--- src/rtl/mips_mem_pkg.sv ---
// Shared types and default constants for the simpleMIPS unified memory port.
package mips_mem_pkg;

    typedef enum logic {
        OWN_IF = 1'b0,
        OWN_D  = 1'b1
    } owner_t;

    typedef enum logic {
        ARB_IDLE = 1'b0,
        ARB_WAIT = 1'b1
    } arb_state_t;

    localparam int unsigned MEM_LAT_DEFAULT    = 1;
    localparam int unsigned STARVE_MAX_DEFAULT = 4;

endpackage

--- src/rtl/arb_prio_sel.sv ---
// Combinational winner select: data first unless fetch has been starved to the limit.
module arb_prio_sel
    import mips_mem_pkg::*;
(
    input  logic   slot_open_i,
    input  logic   if_req_i,
    input  logic   d_req_i,
    input  logic   starve_full_i,
    output logic   grant_o,
    output owner_t win_o
);

    always_comb begin
        grant_o = 1'b0;
        win_o   = OWN_D;
        if (slot_open_i) begin
            if (if_req_i && (!d_req_i || starve_full_i)) begin
                grant_o = 1'b1;
                win_o   = OWN_IF;
            end else if (d_req_i) begin
                grant_o = 1'b1;
                win_o   = OWN_D;
            end
        end
    end

endmodule

--- src/rtl/mem_port_arbiter.sv ---
// Single-port memory arbiter between instruction fetch and the MEM stage.
module mem_port_arbiter
    import mips_mem_pkg::*;
#(
    parameter int unsigned AW         = 32,
    parameter int unsigned DW         = 32,
    parameter int unsigned MEM_LAT    = MEM_LAT_DEFAULT,
    parameter int unsigned STARVE_MAX = STARVE_MAX_DEFAULT
) (
    input  logic            clk,
    input  logic            rst,
    input  logic            if_req,
    input  logic [AW-1:0]   if_addr,
    output logic            if_gnt,
    output logic            if_rvalid,
    output logic [DW-1:0]   if_rdata,
    input  logic            d_req,
    input  logic            d_we,
    input  logic [DW/8-1:0] d_be,
    input  logic [AW-1:0]   d_addr,
    input  logic [DW-1:0]   d_wdata,
    output logic            d_gnt,
    output logic            d_rvalid,
    output logic [DW-1:0]   d_rdata,
    output logic            mem_en,
    output logic            mem_we,
    output logic [DW/8-1:0] mem_be,
    output logic [AW-1:0]   mem_addr,
    output logic [DW-1:0]   mem_wdata,
    input  logic [DW-1:0]   mem_rdata
);

    localparam logic [1:0] LAT_RELOAD = 2'(MEM_LAT - 1);
    localparam logic [3:0] STARVE_LIM = 4'(STARVE_MAX);

    arb_state_t state_q, state_d;
    owner_t     owner_q, owner_d;
    logic [1:0] lat_cnt_q, lat_cnt_d;
    logic [3:0] starve_q, starve_d;
    logic       owner_we_q, owner_we_d;

    logic   slot_open;
    logic   rsp;
    logic   grant;
    owner_t win;

    always_comb begin
        rsp       = (state_q == ARB_WAIT) && (lat_cnt_q == '0);
        // Grants are suppressed while reset is held, since req/gnt is a combinational path.
        slot_open = rst && ((state_q == ARB_IDLE) || (lat_cnt_q == '0));
    end

    arb_prio_sel u_prio_sel (
        .slot_open_i   (slot_open),
        .if_req_i      (if_req),
        .d_req_i       (d_req),
        .starve_full_i (starve_q == STARVE_LIM),
        .grant_o       (grant),
        .win_o         (win)
    );

    always_comb begin
        if_gnt    = grant && (win == OWN_IF);
        d_gnt     = grant && (win == OWN_D);
        mem_en    = 1'b0;
        mem_we    = 1'b0;
        mem_be    = '0;
        mem_addr  = '0;
        mem_wdata = '0;
        if (if_gnt) begin
            mem_en   = 1'b1;
            mem_be   = '1;
            mem_addr = if_addr;
        end else if (d_gnt) begin
            mem_en    = 1'b1;
            mem_we    = d_we;
            mem_be    = d_be;
            mem_addr  = d_addr;
            mem_wdata = d_wdata;
        end

        if_rvalid = rsp && (owner_q == OWN_IF);
        d_rvalid  = rsp && (owner_q == OWN_D);
        if_rdata  = if_rvalid ? mem_rdata : '0;
        d_rdata   = (d_rvalid && !owner_we_q) ? mem_rdata : '0;
    end

    always_comb begin
        state_d    = state_q;
        owner_d    = owner_q;
        lat_cnt_d  = lat_cnt_q;
        starve_d   = starve_q;
        owner_we_d = owner_we_q;

        // A grant in the response cycle overlaps the new issue with the old return.
        if (grant) begin
            state_d    = ARB_WAIT;
            lat_cnt_d  = LAT_RELOAD;
            owner_d    = win;
            owner_we_d = d_gnt && d_we;
        end else if ((state_q == ARB_WAIT) && (lat_cnt_q != '0)) begin
            lat_cnt_d = lat_cnt_q - 2'd1;
        end else if (rsp) begin
            state_d = ARB_IDLE;
        end

        if (if_gnt) begin
            starve_d = '0;
        end else if (d_gnt && if_req && (starve_q != STARVE_LIM)) begin
            starve_d = starve_q + 4'd1;
        end
    end

    always_ff @(posedge clk or negedge rst) begin
        if (!rst) begin
            state_q    <= ARB_IDLE;
            owner_q    <= OWN_IF;
            lat_cnt_q  <= '0;
            starve_q   <= '0;
            owner_we_q <= 1'b0;
        end else begin
            state_q    <= state_d;
            owner_q    <= owner_d;
            lat_cnt_q  <= lat_cnt_d;
            starve_q   <= starve_d;
            owner_we_q <= owner_we_d;
        end
    end

endmodule
--- config.mk ---
export PLATFORM = ihp-sg13g2
export DESIGN_NAME = mem_port_arbiter
export DESIGN_NICKNAME = d
export VERILOG_FILES = /design/src/rtl/mips_mem_pkg.sv /design/src/rtl/arb_prio_sel.sv /design/src/rtl/mem_port_arbiter.sv
export SDC_FILE = /design/constraint.sdc
export NUM_CORES = 1
export LEC_CHECK = 0
export BUFFER_PORTS_ARGS = -buffer_cell sg13g2_buf_4
export CORE_MARGIN = 25
export CORE_UTILIZATION = 33
export DETAILED_ROUTE_END_ITERATION = 8
export PLACE_DENSITY = 0.83
export SYNTH_ARGS = -nofsm -noshare
export SYNTH_HDL_FRONTEND = slang
export SYNTH_HIERARCHICAL = 1
export SYNTH_SLANG_ARGS = --single-unit
--- constraint.sdc ---
create_clock -name clk -period 1.55 [get_ports clk]
set_input_delay 0.0775 -clock clk [delete_from_list [all_inputs] [get_ports clk]]
set_output_delay 0.0775 -clock clk [all_outputs]
set_load 0.01 [all_outputs]
After elaboration in Yosys (flattened, before gate mapping) --
Index checks and enable logic that the tools add are counted.
Storage, ports and cells: register bits after elaboration 9, input bits 137, output and inout bits 138, logic and storage cells 59
Cells by class: add/subtract/negate cells 2, equality and inequality tests 3, multiplexer cells 24, bitwise logic cells 3, reductions and logical operators 22
Operators by type and width (number):
- 2-to-1 mux 32 bit | 6
- 2-to-1 mux 4 bit | 4
- logical AND 1 bit | 12
- 2-to-1 mux 1 bit | 12
- nonzero test 2 bit | 4
- adder 4 x 1 -> 4 bit (second input constant) | 1
- == test 4 x 3 -> 1 bit (second input constant) | 1
- 2-to-1 mux 2 bit | 2
- != test 4 x 3 -> 1 bit (second input constant) | 1
- inverter 1 bit | 3
- zero test 1 bit | 2
- zero test 2 bit | 1
- logical OR 1 bit | 2
- != test 2 bit (second input constant) | 1
- AND reduction 2 bit | 1
- subtractor 2 x 1 -> 2 bit (second input constant) | 1

Logic depth before layout (Yosys ltp) --
Gate-level depths: netlist of the first run.
word-level depth 10, gate-level depth with buffers 9, depth with buffers taken out 9

Hierarchy --
The synthesis of the first run kept the hierarchy.
By module, submodules not included:
- mem_port_arbiter | times used 1, cells an instance 242, area an instance 2881.3 sq um
- arb_prio_sel | times used 1, cells an instance 4, area an instance 32.7 sq um

Worst setup path after synthesis of the first run --
No wires, ideal clock.
path type flip-flop to output port, from reg lat_cnt_q[0], to out mem_wdata[10], arrival time 1.104 ns, required time 1.472 ns, setup slack 0.369 ns, stages on the path, launching flop included 10, buffers on the path 1, path through dfrbpq_1 -> or2_2 -> nand2_1 -> and2_1 -> o21ai_1 -> inv_1 -> nand2_1 -> inv_1 -> buf_1 -> and2_1
Between the ends: word-level cells in the longest chain between the ends 7
RTL lines:
- start: declaration | line mem_port_arbiter.sv:38 | logic [1:0] lat_cnt_q, lat_cnt_d;
- start signal: assignment | line mem_port_arbiter.sv:124 | lat_cnt_q <= lat_cnt_d;
- zero test 2 bit * | line mem_port_arbiter.sv:50 | slot_open = rst && ((state_q == ARB_IDLE) || (lat_cnt_q == '0));
- logical OR 1 bit * | line mem_port_arbiter.sv:50
- logical AND 1 bit * | line mem_port_arbiter.sv:50
- net slot_open | line mem_port_arbiter.sv:42 | logic slot_open;
- 2-to-1 mux 1 bit | line arb_prio_sel.sv:16 | if (slot_open_i) begin
- logical AND 1 bit * | line mem_port_arbiter.sv:64 | d_gnt = grant && (win == OWN_D);
- net d_gnt | line mem_port_arbiter.sv:22 | output logic d_gnt,
- 2-to-1 mux 32 bit * | line mem_port_arbiter.sv:74 | end else if (d_gnt) begin
- 2-to-1 mux 32 bit * | line mem_port_arbiter.sv:70 | if (if_gnt) begin
- end: declaration | line mem_port_arbiter.sv:29 | output logic [DW-1:0] mem_wdata,
The timed path passes the listed nets; every way through them passes the cells marked *.

Worst setup path after layout of the first run --
from reg lat_cnt_q[1], to out mem_addr[10]
Between the ends: word-level cells in the longest chain between the ends 7
RTL lines:
- zero test 2 bit * | line mem_port_arbiter.sv:50
- logical OR 1 bit * | line mem_port_arbiter.sv:50
- logical AND 1 bit * | line mem_port_arbiter.sv:50
- net slot_open | line mem_port_arbiter.sv:42
- 2-to-1 mux 1 bit * | line arb_prio_sel.sv:16
- net win | line mem_port_arbiter.sv:45 | owner_t win;
- logical AND 1 bit or inverter 1 bit (tied branches) | line mem_port_arbiter.sv:64, mem_port_arbiter.sv:63
- 2-to-1 mux 32 bit or logical AND 1 bit (tied branches) | line mem_port_arbiter.sv:74, mem_port_arbiter.sv:63
- 2-to-1 mux 32 bit * | line mem_port_arbiter.sv:70
- end: declaration | line mem_port_arbiter.sv:28 | output logic [AW-1:0] mem_addr,
Marked as above.

==> flow_summary.yaml, run 1 <==
global_route:
  grt_start_max_net_pins: 9
  grt_pass1_wl_um: 23400
  antenna_found_initial: 0
  grtUsageTotal_pct: 10.9
  grt-ovfl-total: 0
  grt_pass1_vias: 2612
sta:
  clock.fmax_mhz: 673
  fanout_violations: 0
  relSlewSlack_pct: 86.9
  fin_crit_sh_pct: 95.8
  finalSetupViolations: 0
  drv_slew: 0
  timing.final.ws_setup_ns: 0.0652
  final-hold-violation-count: 0
  fin_crit_ns: 1.48
  worst_pin_slew_ns: 0.330
  fin_skew_ns: 0.00349
cells_and_area:
  final_area_mm2: 0.00711
  final_layout_size_suffix_gt1_share_pct: 55.9
  area_growth_pct: 144
  layout_common_cells: "buf_4 (280), and2_1 (134), mux2_1 (33)"
  final_common_cell: "buf_4"
  fill_cells: 338
  antenna_cells: 0
  final_nets: 678
power_and_ir_drop:
  p_per_area_mw_per_mm2: 195
  p_leak_uw: 0.179
  p_switching_uw: 401
  clock_power_share_pct: 9.0
  intPower_uw: 988
  combPwrFrac_pct: 59.9
  vdd_drop_max_uv: 2780
  seqPwrFrac_pct: 31.0
  p_sw_share_pct: 28.9
synth:
  syn_avg_cell_area_um2: 11.8
  synthesis.instances: 246
  synth_seq_cells: 9
  synth_cell_types: 22
  yosysWarnings: 4
  netlist_area_mm2: 0.00291
  ys_seq_area_share_pct: 15.1
  syn_nets: 383
cts:
  htreeDepth: 1
  clock_sinks: 9
  cts-root-buf: "buf_4"
  cts_tree: "done"
  numCtsBuffers: 3
  holdBufCountCts: 0
  cts_buffer_depth: 2
  clk_pin_slew_ns: 0.04
  worstSkewPairLatency_ns: 0.16
floorplan:
  die_h_um: 144
  die_area_mm2: 0.0207
  rows: 24
  nWellTaps: 0
  start_util_pct: 34.5
  io_pins: 275
  core_mm2: 0.00845
  die_x_um: 144
route:
  drc: 0
  wl_metal2_um: 9820
  wl_per_cell_um: 32.9
  wl_metal4_um: 213
  initialDrtViolationCount: 162
  routed_wl_um: 17800
  first_pass_iters: 4
  wl_metal3_um: 7740
  antenna_left: 0
  highest_layer: "Metal4"
  vias: 2562
  via_per_inst: 4.74
critical_path:
  crit_required_ns: 1.47
  crit_type: "flip-flop to primary output"
  cp.arrival_ns: 1.41
  end_kind: "primary output"
  startpoint_type: "flip-flop"
  path_max_fanout: 8
outcome:
  status: "finished, final reports clean"
run:
  maxCapViolCount: 0
placement:
  io_buffers: 274
  dp_slack_ns: 0.117
  dp_hpwl_um: 16500
  placed_area_mm2: 0.00692
  gp_congestion: 0.662
min_path:
  hp-class: "input pin to asynchronous set/reset pin"
logic make-up after synthesis:
| family | Yosys count | synth area share (%) |
|---|---|---|
| simple gates | 173 | 54.6 |
| mux | 33 | 20.5 |
| buf+inv | 24 | 7.41 |
| flops | 9 | 15.1 |
| compound gates | 7 | 2.30 |
flip-flops by register name, indices dropped and copies added, names as in the netlist:
| name | count |
|---|---|
| owner_q | 1 |
| starve_q | 4 |
| state_q | 1 |
| lat_cnt_q | 2 |
| owner_we_q | 1 |
power by group through the flow:
| stage | combinational [uW] | sequential [uW] | clock, uW |
|---|---|---|---|
| 2_1_floorplan | 329 | 416 | 0 |
| 3_3_place_gp | 790 | 424 | 0 |
| 3_5_place_dp | 812 | 428 | 0 |
| 4_1_cts | 820 | 425 | 126 |
| 5_1_grt | 894 | 438 | 134 |
| 6_report | 833 | 431 | 126 |
stage by stage:
stage	TNS [ns]	instances	hold slack, ns	utilization (%)	total power, uW
after floorplan	0	246	0.175	-	745
after global placement	0	530	0.272	81.9	1210
after detailed placement	0	530	0.277	81.9	1240
after CTS	-0.0176	534	0.108	82.7	1370
after global routing	-0.162	540	0.108	84.1	1470
final	0	540	0.107	84.1	1390
path summary, 6_finish.rpt:
path                                     startpoint                       end  slack [ns]  cells after the start
setup / recovery           lat_cnt_q[1]$_DFFE_PN0P_              mem_addr[10]        0.07                      9
min in group clk                               d_we    owner_we_q$_DFFE_PN0P_        0.14                      3
hold / removal                                  rst   starve_q[1]$_DFFE_PN0P_        0.11                      1
hold reg to reg            lat_cnt_q[1]$_DFFE_PN0P_  lat_cnt_q[1]$_DFFE_PN0P_        0.29                      2
max in group asynchronous                       rst  lat_cnt_q[0]$_DFFE_PN0P_        1.22                      2
setup reg to reg           lat_cnt_q[1]$_DFFE_PN0P_    owner_we_q$_DFFE_PN0P_        0.30                     10
Yosys cell counts:
master / n / area share (%)
a21o_1: 1 / 0.44
a21oi_1: 2 / 0.62
and2_1: 134 / 42
buf_1: 15 / 3.7
buf_2: 1 / 0.31
buf_8: 3 / 2.4
dfrbpq_1: 9 / 15
inv_1: 5 / 0.93
mux2_1: 33 / 21
nand2_1: 3 / 0.75
nand2b_1: 12 / 3.7
nand3_1: 6 / 1.9
nand4_1: 1 / 0.37
nor2_1: 2 / 0.50
nor2b_1: 7 / 2.2
nor3_1: 2 / 0.62
nor3_2: 1 / 0.56
nor4_2: 1 / 0.75
o21ai_1: 4 / 1.2
or2_1: 1 / 0.31
or2_2: 1 / 0.37
or3_1: 2 / 0.87
routing by layer:
metal,vias to the layer above,global-route usage (%)
Metal2,1147,28.1
Metal1,1374,-
Metal3,41,16.7
Metal4,0,0
Metal5,-,0
area by class of cell:
class / instances / area (um^2) / share of cell area [%]
clock buffer: 3 / 43.5 / 0.613
clock inverter: 1 / 5.44 / 0.0766
inverter: 5 / 30.8 / 0.434
multi-input combinational: 213 / 2260 / 31.8
sequential: 9 / 445 / 6.25
timing repair buffer: 309 / 4320 / 60.8
repair_timing:
item / in CTS / in global routing
setup buffers: 0 / 6
setup endpoints to repair: 54 / 63
gates resized for setup: 7 / 21
pin swaps: 0 / 2
worst max-delay path: stages (launching register included):
cell	delay, ns
dfrbpq_1	0.19
or2_2	0.15
nand2_1	0.06
and2_1	0.11
nand3_1	0.15
buf_4	0.15
buf_8	0.09
mux2_1	0.14
and2_1	0.10
buf_4	0.10
Power figures use the tool's default switching activity.
==> inputs of run 2 (changes only) <==
--- a/config.mk
+++ b/config.mk
@@ -5,11 +5,12 @@
 export SDC_FILE = /design/constraint.sdc
 export NUM_CORES = 1
 export LEC_CHECK = 0
-export BUFFER_PORTS_ARGS = -buffer_cell sg13g2_buf_4
+export BUFFER_PORTS_ARGS = -buffer_cell sg13g2_buf_2
 export CORE_MARGIN = 25
 export CORE_UTILIZATION = 33
 export DETAILED_ROUTE_END_ITERATION = 8
 export PLACE_DENSITY = 0.83
+export RECOVER_POWER = 100
 export SYNTH_ARGS = -nofsm -noshare
 export SYNTH_HDL_FRONTEND = slang
 export SYNTH_HIERARCHICAL = 1
==> run 2 against run 1 <==
Against the previous run: critical path depth did not move; sequential power fell by 1%; flip-flop and latch count did not move; highest routed layer unchanged; non-clock buffer count fell by 1; critical endpoint is now mem_addr[14]; register-to-register slack got worse by 0.07 ns; routed wire length fell by 8.9%; clock skew fell by 0.0024 ns; via count rose by 0.12%; combinational power fell by 23%; worst hold slack improved by 0.015 ns; largest power group unchanged; cell area fell by 22%.
==> flow_summary.yaml, run 2 (synthesis results as in run 1) <==
cts:
  clk_pin_slew_ns: 0.04
  htreeDepth: 1
  worstSkewPairLatency_ns: 0.17
  numCtsBuffers: 3
  cts-root-buf: "buf_4"
  cts_tree: "done"
  clock_sinks: 9
  cts_buffer_depth: 2
cells_and_area:
  final_nets: 677
  top_register: "starve_q"
  final_common_cell: "buf_2"
  multi_input_area_mm2: 0.00226
  top_regs: "starve_q: 4 flops, lat_cnt_q: 2 flops"
  area_growth_pct: 89.4
  final_layout_size_suffix_gt1_share_pct: 48.4
  antenna_cells: 0
  fill_cells: 529
  layout_common_cells: "buf_2 (245), and2_1 (134), buf_1 (55)"
  largest_reg_flops: 4
  seqCellArea_um2: 441
floorplan:
  die_h_um: 144
  die_area_mm2: 0.0207
  die_x_um: 144
  rows: 24
  core_mm2: 0.00845
  io_pins: 275
  start_util_pct: 34.5
  nWellTaps: 0
critical_path:
  path_max_fanout: 8
  startpoint_type: "flip-flop"
  crit_path_start: "lat_cnt_q[0]$_DFFE_PN0P_"
  crit_required_ns: 1.47
  crit_type: "flip-flop to primary output"
  r2r-start: "lat_cnt_q[0]$_DFFE_PN0P_"
  end_kind: "primary output"
  cp.arrival_ns: 1.39
route:
  via_per_inst: 4.76
  drc: 0
  wl_per_cell_um: 30.0
  antenna_left: 0
  initialDrtViolationCount: 165
  routed_wl_um: 16200
  vias: 2565
  first_pass_iters: 4
sta:
  drv_slew: 0
  clock.fmax_mhz: 680
  relSlewSlack_pct: 87.4
  timing.final.ws_setup_ns: 0.0795
  worst_pin_slew_ns: 0.316
  finalSetupViolations: 0
  fanout_violations: 0
  rsz0062_at_grt: "yes"
  whs_ns: 0.122
  fin_crit_sh_pct: 94.9
  fin_skew_ns: 0.00109
  final-hold-violation-count: 0
  fin_crit_ns: 1.47
power_and_ir_drop:
  vdd_drop_max_uv: 4240
  total_power_uw: 1200
  p_per_area_mw_per_mm2: 217
  p_leak_uw: 0.216
global_route:
  antenna_found_initial: 0
  grt-ovfl-total: 0
  grt_pass1_vias: 2590
  grt_start_max_net_pins: 9
  grt_pass1_wl_um: 21500
  grtUsageTotal_pct: 9.94
outcome:
  status: "finished, final reports clean"
placement:
  dp_slack_ns: 0.166
  io_buffers: 274
  dp_hpwl_um: 14900
  gp_congestion: 0.627
min_path:
  hp-class: "input pin to asynchronous set/reset pin"
run:
  maxCapViolCount: 0
==> run 2: cell count changes in the layout (fill, tap and decap cells not counted) <==
cell,delta
inv_2,-1
buf_8,-3
dfrbpq_1,+2
buf_1,+37
buf_4,-269
buf_2,+234
dfrbpq_2,-2
inv_1,+1
==> run 2: critical path, stage by stage, from the launching register on <==
cell and delay (ns):
dfrbpq_1 0.19, or2_2 0.16, nand2_1 0.06, and2_1 0.11
nand3_1 0.11, buf_4 0.13, buf_2 0.13, mux2_1 0.16
and2_1 0.09, buf_2 0.08
==> run 2: cell type report <==
cell class	instances	area share (%)
Clock buffer	3	0.789
Clock inverter	1	0.0987
Inverter	5	0.526
Multi-Input combinational cell	213	41.0
Timing Repair Buffer	308	49.6
Sequential cell	9	7.99
==> run 2: repair_timing <==
item / 4_1_cts / 5_1_grt
gates resized for setup: 3 / 18
pin swaps: 0 / 1
endpoints found under the setup margin: 26 / 55
setup buffers: 0 / 1
hold buffers: 0 / 0
==> run 2: path summary, 6_finish.rpt <==
check                                      endpoint  slack (ns)  cells past startpoint
min                         starve_q[1]$_DFFE_PN0P_        0.12                      1
max in group asynchronous       state_q$_DFFE_PN0P_        1.13                      2
max reg2reg                 starve_q[1]$_DFFE_PN0P_        0.23                     10
max                                    mem_addr[14]        0.08                      9
min reg2reg                lat_cnt_q[1]$_DFFE_PN0P_        0.29                      2
min in group clk             owner_we_q$_DFFE_PN0P_        0.14                      3
==> run 2: metrics by stage <==
step | instances | TNS, ns | util (%) | cell area, um^2
5_1_grt | 539 | -0.278 | 65.3 | 5520
2_1_floorplan | 246 | 0 | - | 2910
6_report | 539 | 0 | 65.3 | 5520
3_5_place_dp | 534 | 0 | 64.6 | 5460
3_3_place_gp | 534 | 0 | 64.6 | 5460
4_1_cts | 538 | -0.232 | 65.3 | 5520
==> run 2: power breakdown <==
group / internal (uW) / switching (uW)
Combinational: 363 / 282
Sequential: 383 / 43.3
Clock: 72.9 / 55.7
Total: 819 / 381
==> run 2: routing by layer <==
metal / vias to the layer above / global-route usage [%] / routed length (um)
Metal4: 0 / 0 / 253
Metal2: 1137 / 26.1 / 8920
Metal3: 61 / 15.0 / 7020
Metal5: - / 0 / 0
Metal1: 1367 / - / -
==> inputs of run 3 (changes only) <==
--- a/config.mk
+++ b/config.mk
@@ -5,11 +5,12 @@
 export SDC_FILE = /design/constraint.sdc
 export NUM_CORES = 1
 export LEC_CHECK = 0
-export BUFFER_PORTS_ARGS = -buffer_cell sg13g2_buf_2
+export ABC_AREA = 1
 export CORE_MARGIN = 25
-export CORE_UTILIZATION = 33
+export CORE_UTILIZATION = 66
 export DETAILED_ROUTE_END_ITERATION = 8
-export PLACE_DENSITY = 0.83
+export DONT_BUFFER_PORTS = 1
+export PLACE_DENSITY = 0.82
 export RECOVER_POWER = 100
 export SYNTH_ARGS = -nofsm -noshare
 export SYNTH_HDL_FRONTEND = slang
==> run 3 against run 2 <==
Against the previous run: non-clock buffer count is 266 lower; setup slack better by 0.031 ns; sequential power is 2% lower; cell area is 46% lower; critical endpoint is now mem_addr[15]; total power is 21% lower; core utilization is 2.9 points higher; clock-buffer cell count stayed put; global-route usage is 2.8 points higher; combinational power is 32% lower; critical path depth is 1 lower; die area is 32% lower; highest routed layer unchanged; via count is 22% lower.
==> flow_summary.yaml, run 3 <==
sta:
  whs_ns: 0.0103
  tns_ns: 0
  clock.fmax_mhz: 695
  relSlewSlack_pct: 87.7
  drv_slew: 0
  fanout_violations: 0
  fin_crit_ns: 1.44
  fin_skew_ns: 0.000151
  final-hold-violation-count: 0
  finalSetupViolations: 0
  timing.final.ws_setup_ns: 0.110
  fin_crit_sh_pct: 92.9
  worst_pin_slew_ns: 0.308
  rsz0062_at_grt: "no"
critical_path:
  regToRegSetupSlack_ns: 0.32
  startpoint_type: "flip-flop"
  path_max_fanout: 8
  crit_type: "flip-flop to primary output"
  endpoint: "mem_addr[15]"
  path_cells: "o21ai_1 -> and2_1 -> nand2_2 -> nand2_2 -> nand2_2 -> buf_8 -> buf_1 -> o21ai_1"
  path_buf_inv: 2
  max_stage_delay_ns: 0.24
  cp.arrival_ns: 1.36
  crit_cells: 8
  crit_required_ns: 1.47
  crit_top_cell: "nand2_2"
  worstReg2RegEnd: "owner_we_q$_DFFE_PN0P_"
  crit_path_start: "lat_cnt_q[0]$_DFFE_PN0P_"
  end_kind: "primary output"
  critical_path.top_delay_family: "simple AND/OR/NAND/NOR gates"
  cpMaxStageDelayCell: "o21ai_1"
  r2r.worst_path.cells: 9
  r2r-start: "lat_cnt_q[0]$_DFFE_PN0P_"
placement:
  dp_hpwl_um: 13000
  dp_slack_ns: 0.174
  gp_congestion: 0.737
  io_buffers: 0
global_route:
  grtUsageTotal_pct: 12.7
  grt-ovfl-total: 0
  grt_pass1_vias: 1935
  grt_pass1_wl_um: 18300
  grt_start_max_net_pins: 11
  antenna_found_initial: 0
cells_and_area:
  top_regs: "starve_q: 4 flops, lat_cnt_q: 2 flops"
  final_common_cell: "inv_1"
  largest_reg_flops: 4
  top_register: "starve_q"
  layout_common_cells: "inv_1 (75), nand2_1 (41), nor2b_1 (36)"
  antenna_cells: 0
  final_layout_size_suffix_gt1_share_pct: 5.74
  area_growth_pct: -4.05
  final_nets: 469
run:
  maxCapViolCount: 0
route:
  initialDrtViolationCount: 112
  vias: 1994
  wl_metal3_um: 6480
  drc: 0
  wl_per_cell_um: 42.1
  first_pass_iters: 4
  wl_metal4_um: 400
  routed_wl_um: 13900
  wl_metal2_um: 7060
  antenna_left: 0
  via_per_inst: 6.02
floorplan:
  core_mm2: 0.00435
  nWellTaps: 0
  rows: 17
  die_area_mm2: 0.0140
  start_util_pct: 71.0
  io_pins: 275
  die_x_um: 118
  die_h_um: 118
min_path:
  hp-class: "input pin to asynchronous set/reset pin"
power_and_ir_drop:
  p_per_area_mw_per_mm2: 320
  p_leak_uw: 0.0957
  vdd_drop_max_uv: 2530
cts:
  cts-root-buf: "buf_2"
  clk_pin_slew_ns: 0.06
  worstSkewPairLatency_ns: 0.16
  cts_buffer_depth: 2
  cts_tree: "done"
  clock_sinks: 9
  numCtsBuffers: 3
  htreeDepth: 1
synth:
  synth-simple-area-share_pct: 48.9
  synth_comb_area_leader: "simple AND/OR/NAND/NOR gates"
  synth.most_common_cell: "inv_1"
  yosysWarnings: 4
  ys.flop_type: "dfrbpq_1"
  netlist_area_mm2: 0.00309
  synth_cell_types: 23
  yosysTopAreaCell: "nor3_2"
  synth_mux_area_share_pct: 0
  ys_seq_area_share_pct: 14.3
  yosysTopAreaCellShare_pct: 15.3
  synthXorXnorAreaFrac_pct: 0.470
  synth_seq_cells: 9
  synthesis.instances: 309
  syn_nets: 446
  synth_compound_area_share_pct: 12.9
  synth_area_leaders: "nor3_2 (15%), dfrbpq_1 (14%), inv_1 (13%), nor2b_1 (10%), o21ai_1 (10%)"
  syn_avg_cell_area_um2: 10.0
  netlist_top_cells_count: "inv_1 (74), nand2_1 (42), nor2b_1 (35), o21ai_1 (35), nor2_1 (33)"
outcome:
  status: "finished, final reports clean"
-- run 3: cell count changes after synthesis, sizes merged, moves of 4 or more --
cell,change
nor3,+31
nor2,+32
mux2,-33
nor2b,+29
buf,+5
a21o,+4
and2,-133
nand2,+42
nand2b,-10
inv,+71
o21ai,+31
-- run 3: worst min-delay path by stage --
stage                                     endpoint  cells after the start  slack, ns
after floorplan           lat_cnt_q[0]$_DFFE_PN0P_                      0       0.17
after global placement     starve_q[3]$_DFFE_PN0P_                      0       0.18
after detailed placement   starve_q[3]$_DFFE_PN0P_                      0       0.18
after CTS                  starve_q[3]$_DFFE_PN0P_                      0       0.01
after global routing       starve_q[2]$_DFFE_PN0P_                      0     0.0006
final                      starve_q[2]$_DFFE_PN0P_                      0       0.01
-- run 3: routing by layer --
metal	part of all wire (%)	track usage (%)
Metal2	51	30.5
Metal3	46	20.9
Metal4	2.9	0.501
Metal5	0	0
-- run 3: cell type report --
| cell class | instances | area, um^2 |
|---|---|---|
| clock buffers | 3 | 27.2 |
| inverters | 76 | 417 |
| clock inverters | 1 | 5.44 |
| multi-input cells | 200 | 1710 |
| fillers | 257 | 1380 |
| flip-flops and latches | 9 | 441 |
| repair buffers | 42 | 359 |
-- run 3: timing repair --
| item | 4_1_cts | 5_1_grt |
|---|---|---|
| pin swaps | 2 | 4 |
| hold buffers | 0 | 1 |
| setup buffers | 2 | 2 |
| hold endpoints to repair | 0 | 1 |
| endpoints found under the setup margin | 1 | 47 |
| gates resized for setup | 0 | 7 |
-- run 3: stage by stage --
step	total power (uW)	std cells	area, um^2	utilization [%]
2_1_floorplan	786	309	3090	-
3_3_place_gp	868	322	3090	71.0
3_5_place_dp	877	322	3090	71.0
4_1_cts	969	328	3130	72.0
5_1_grt	1000	331	2960	68.2
6_report	949	331	2960	68.2
-- run 3: cells by family after synthesis --
| family | count (synthesis) |
|---|---|
| DFF | 9 |
| xor gates and xnor gates | 1 |
| AOI/OAI and AO/OA | 42 |
| and+or+nand+nor | 157 |
| buffers and inverters | 100 |
-- run 3: where the power goes --
group | switching [uW] | internal, uW | total, uW
Combinational | 297 | 142 | 439
Sequential | 26.1 | 390 | 416
Clock | 52.7 | 40.4 | 93.2
Total | 376 | 573 | 949
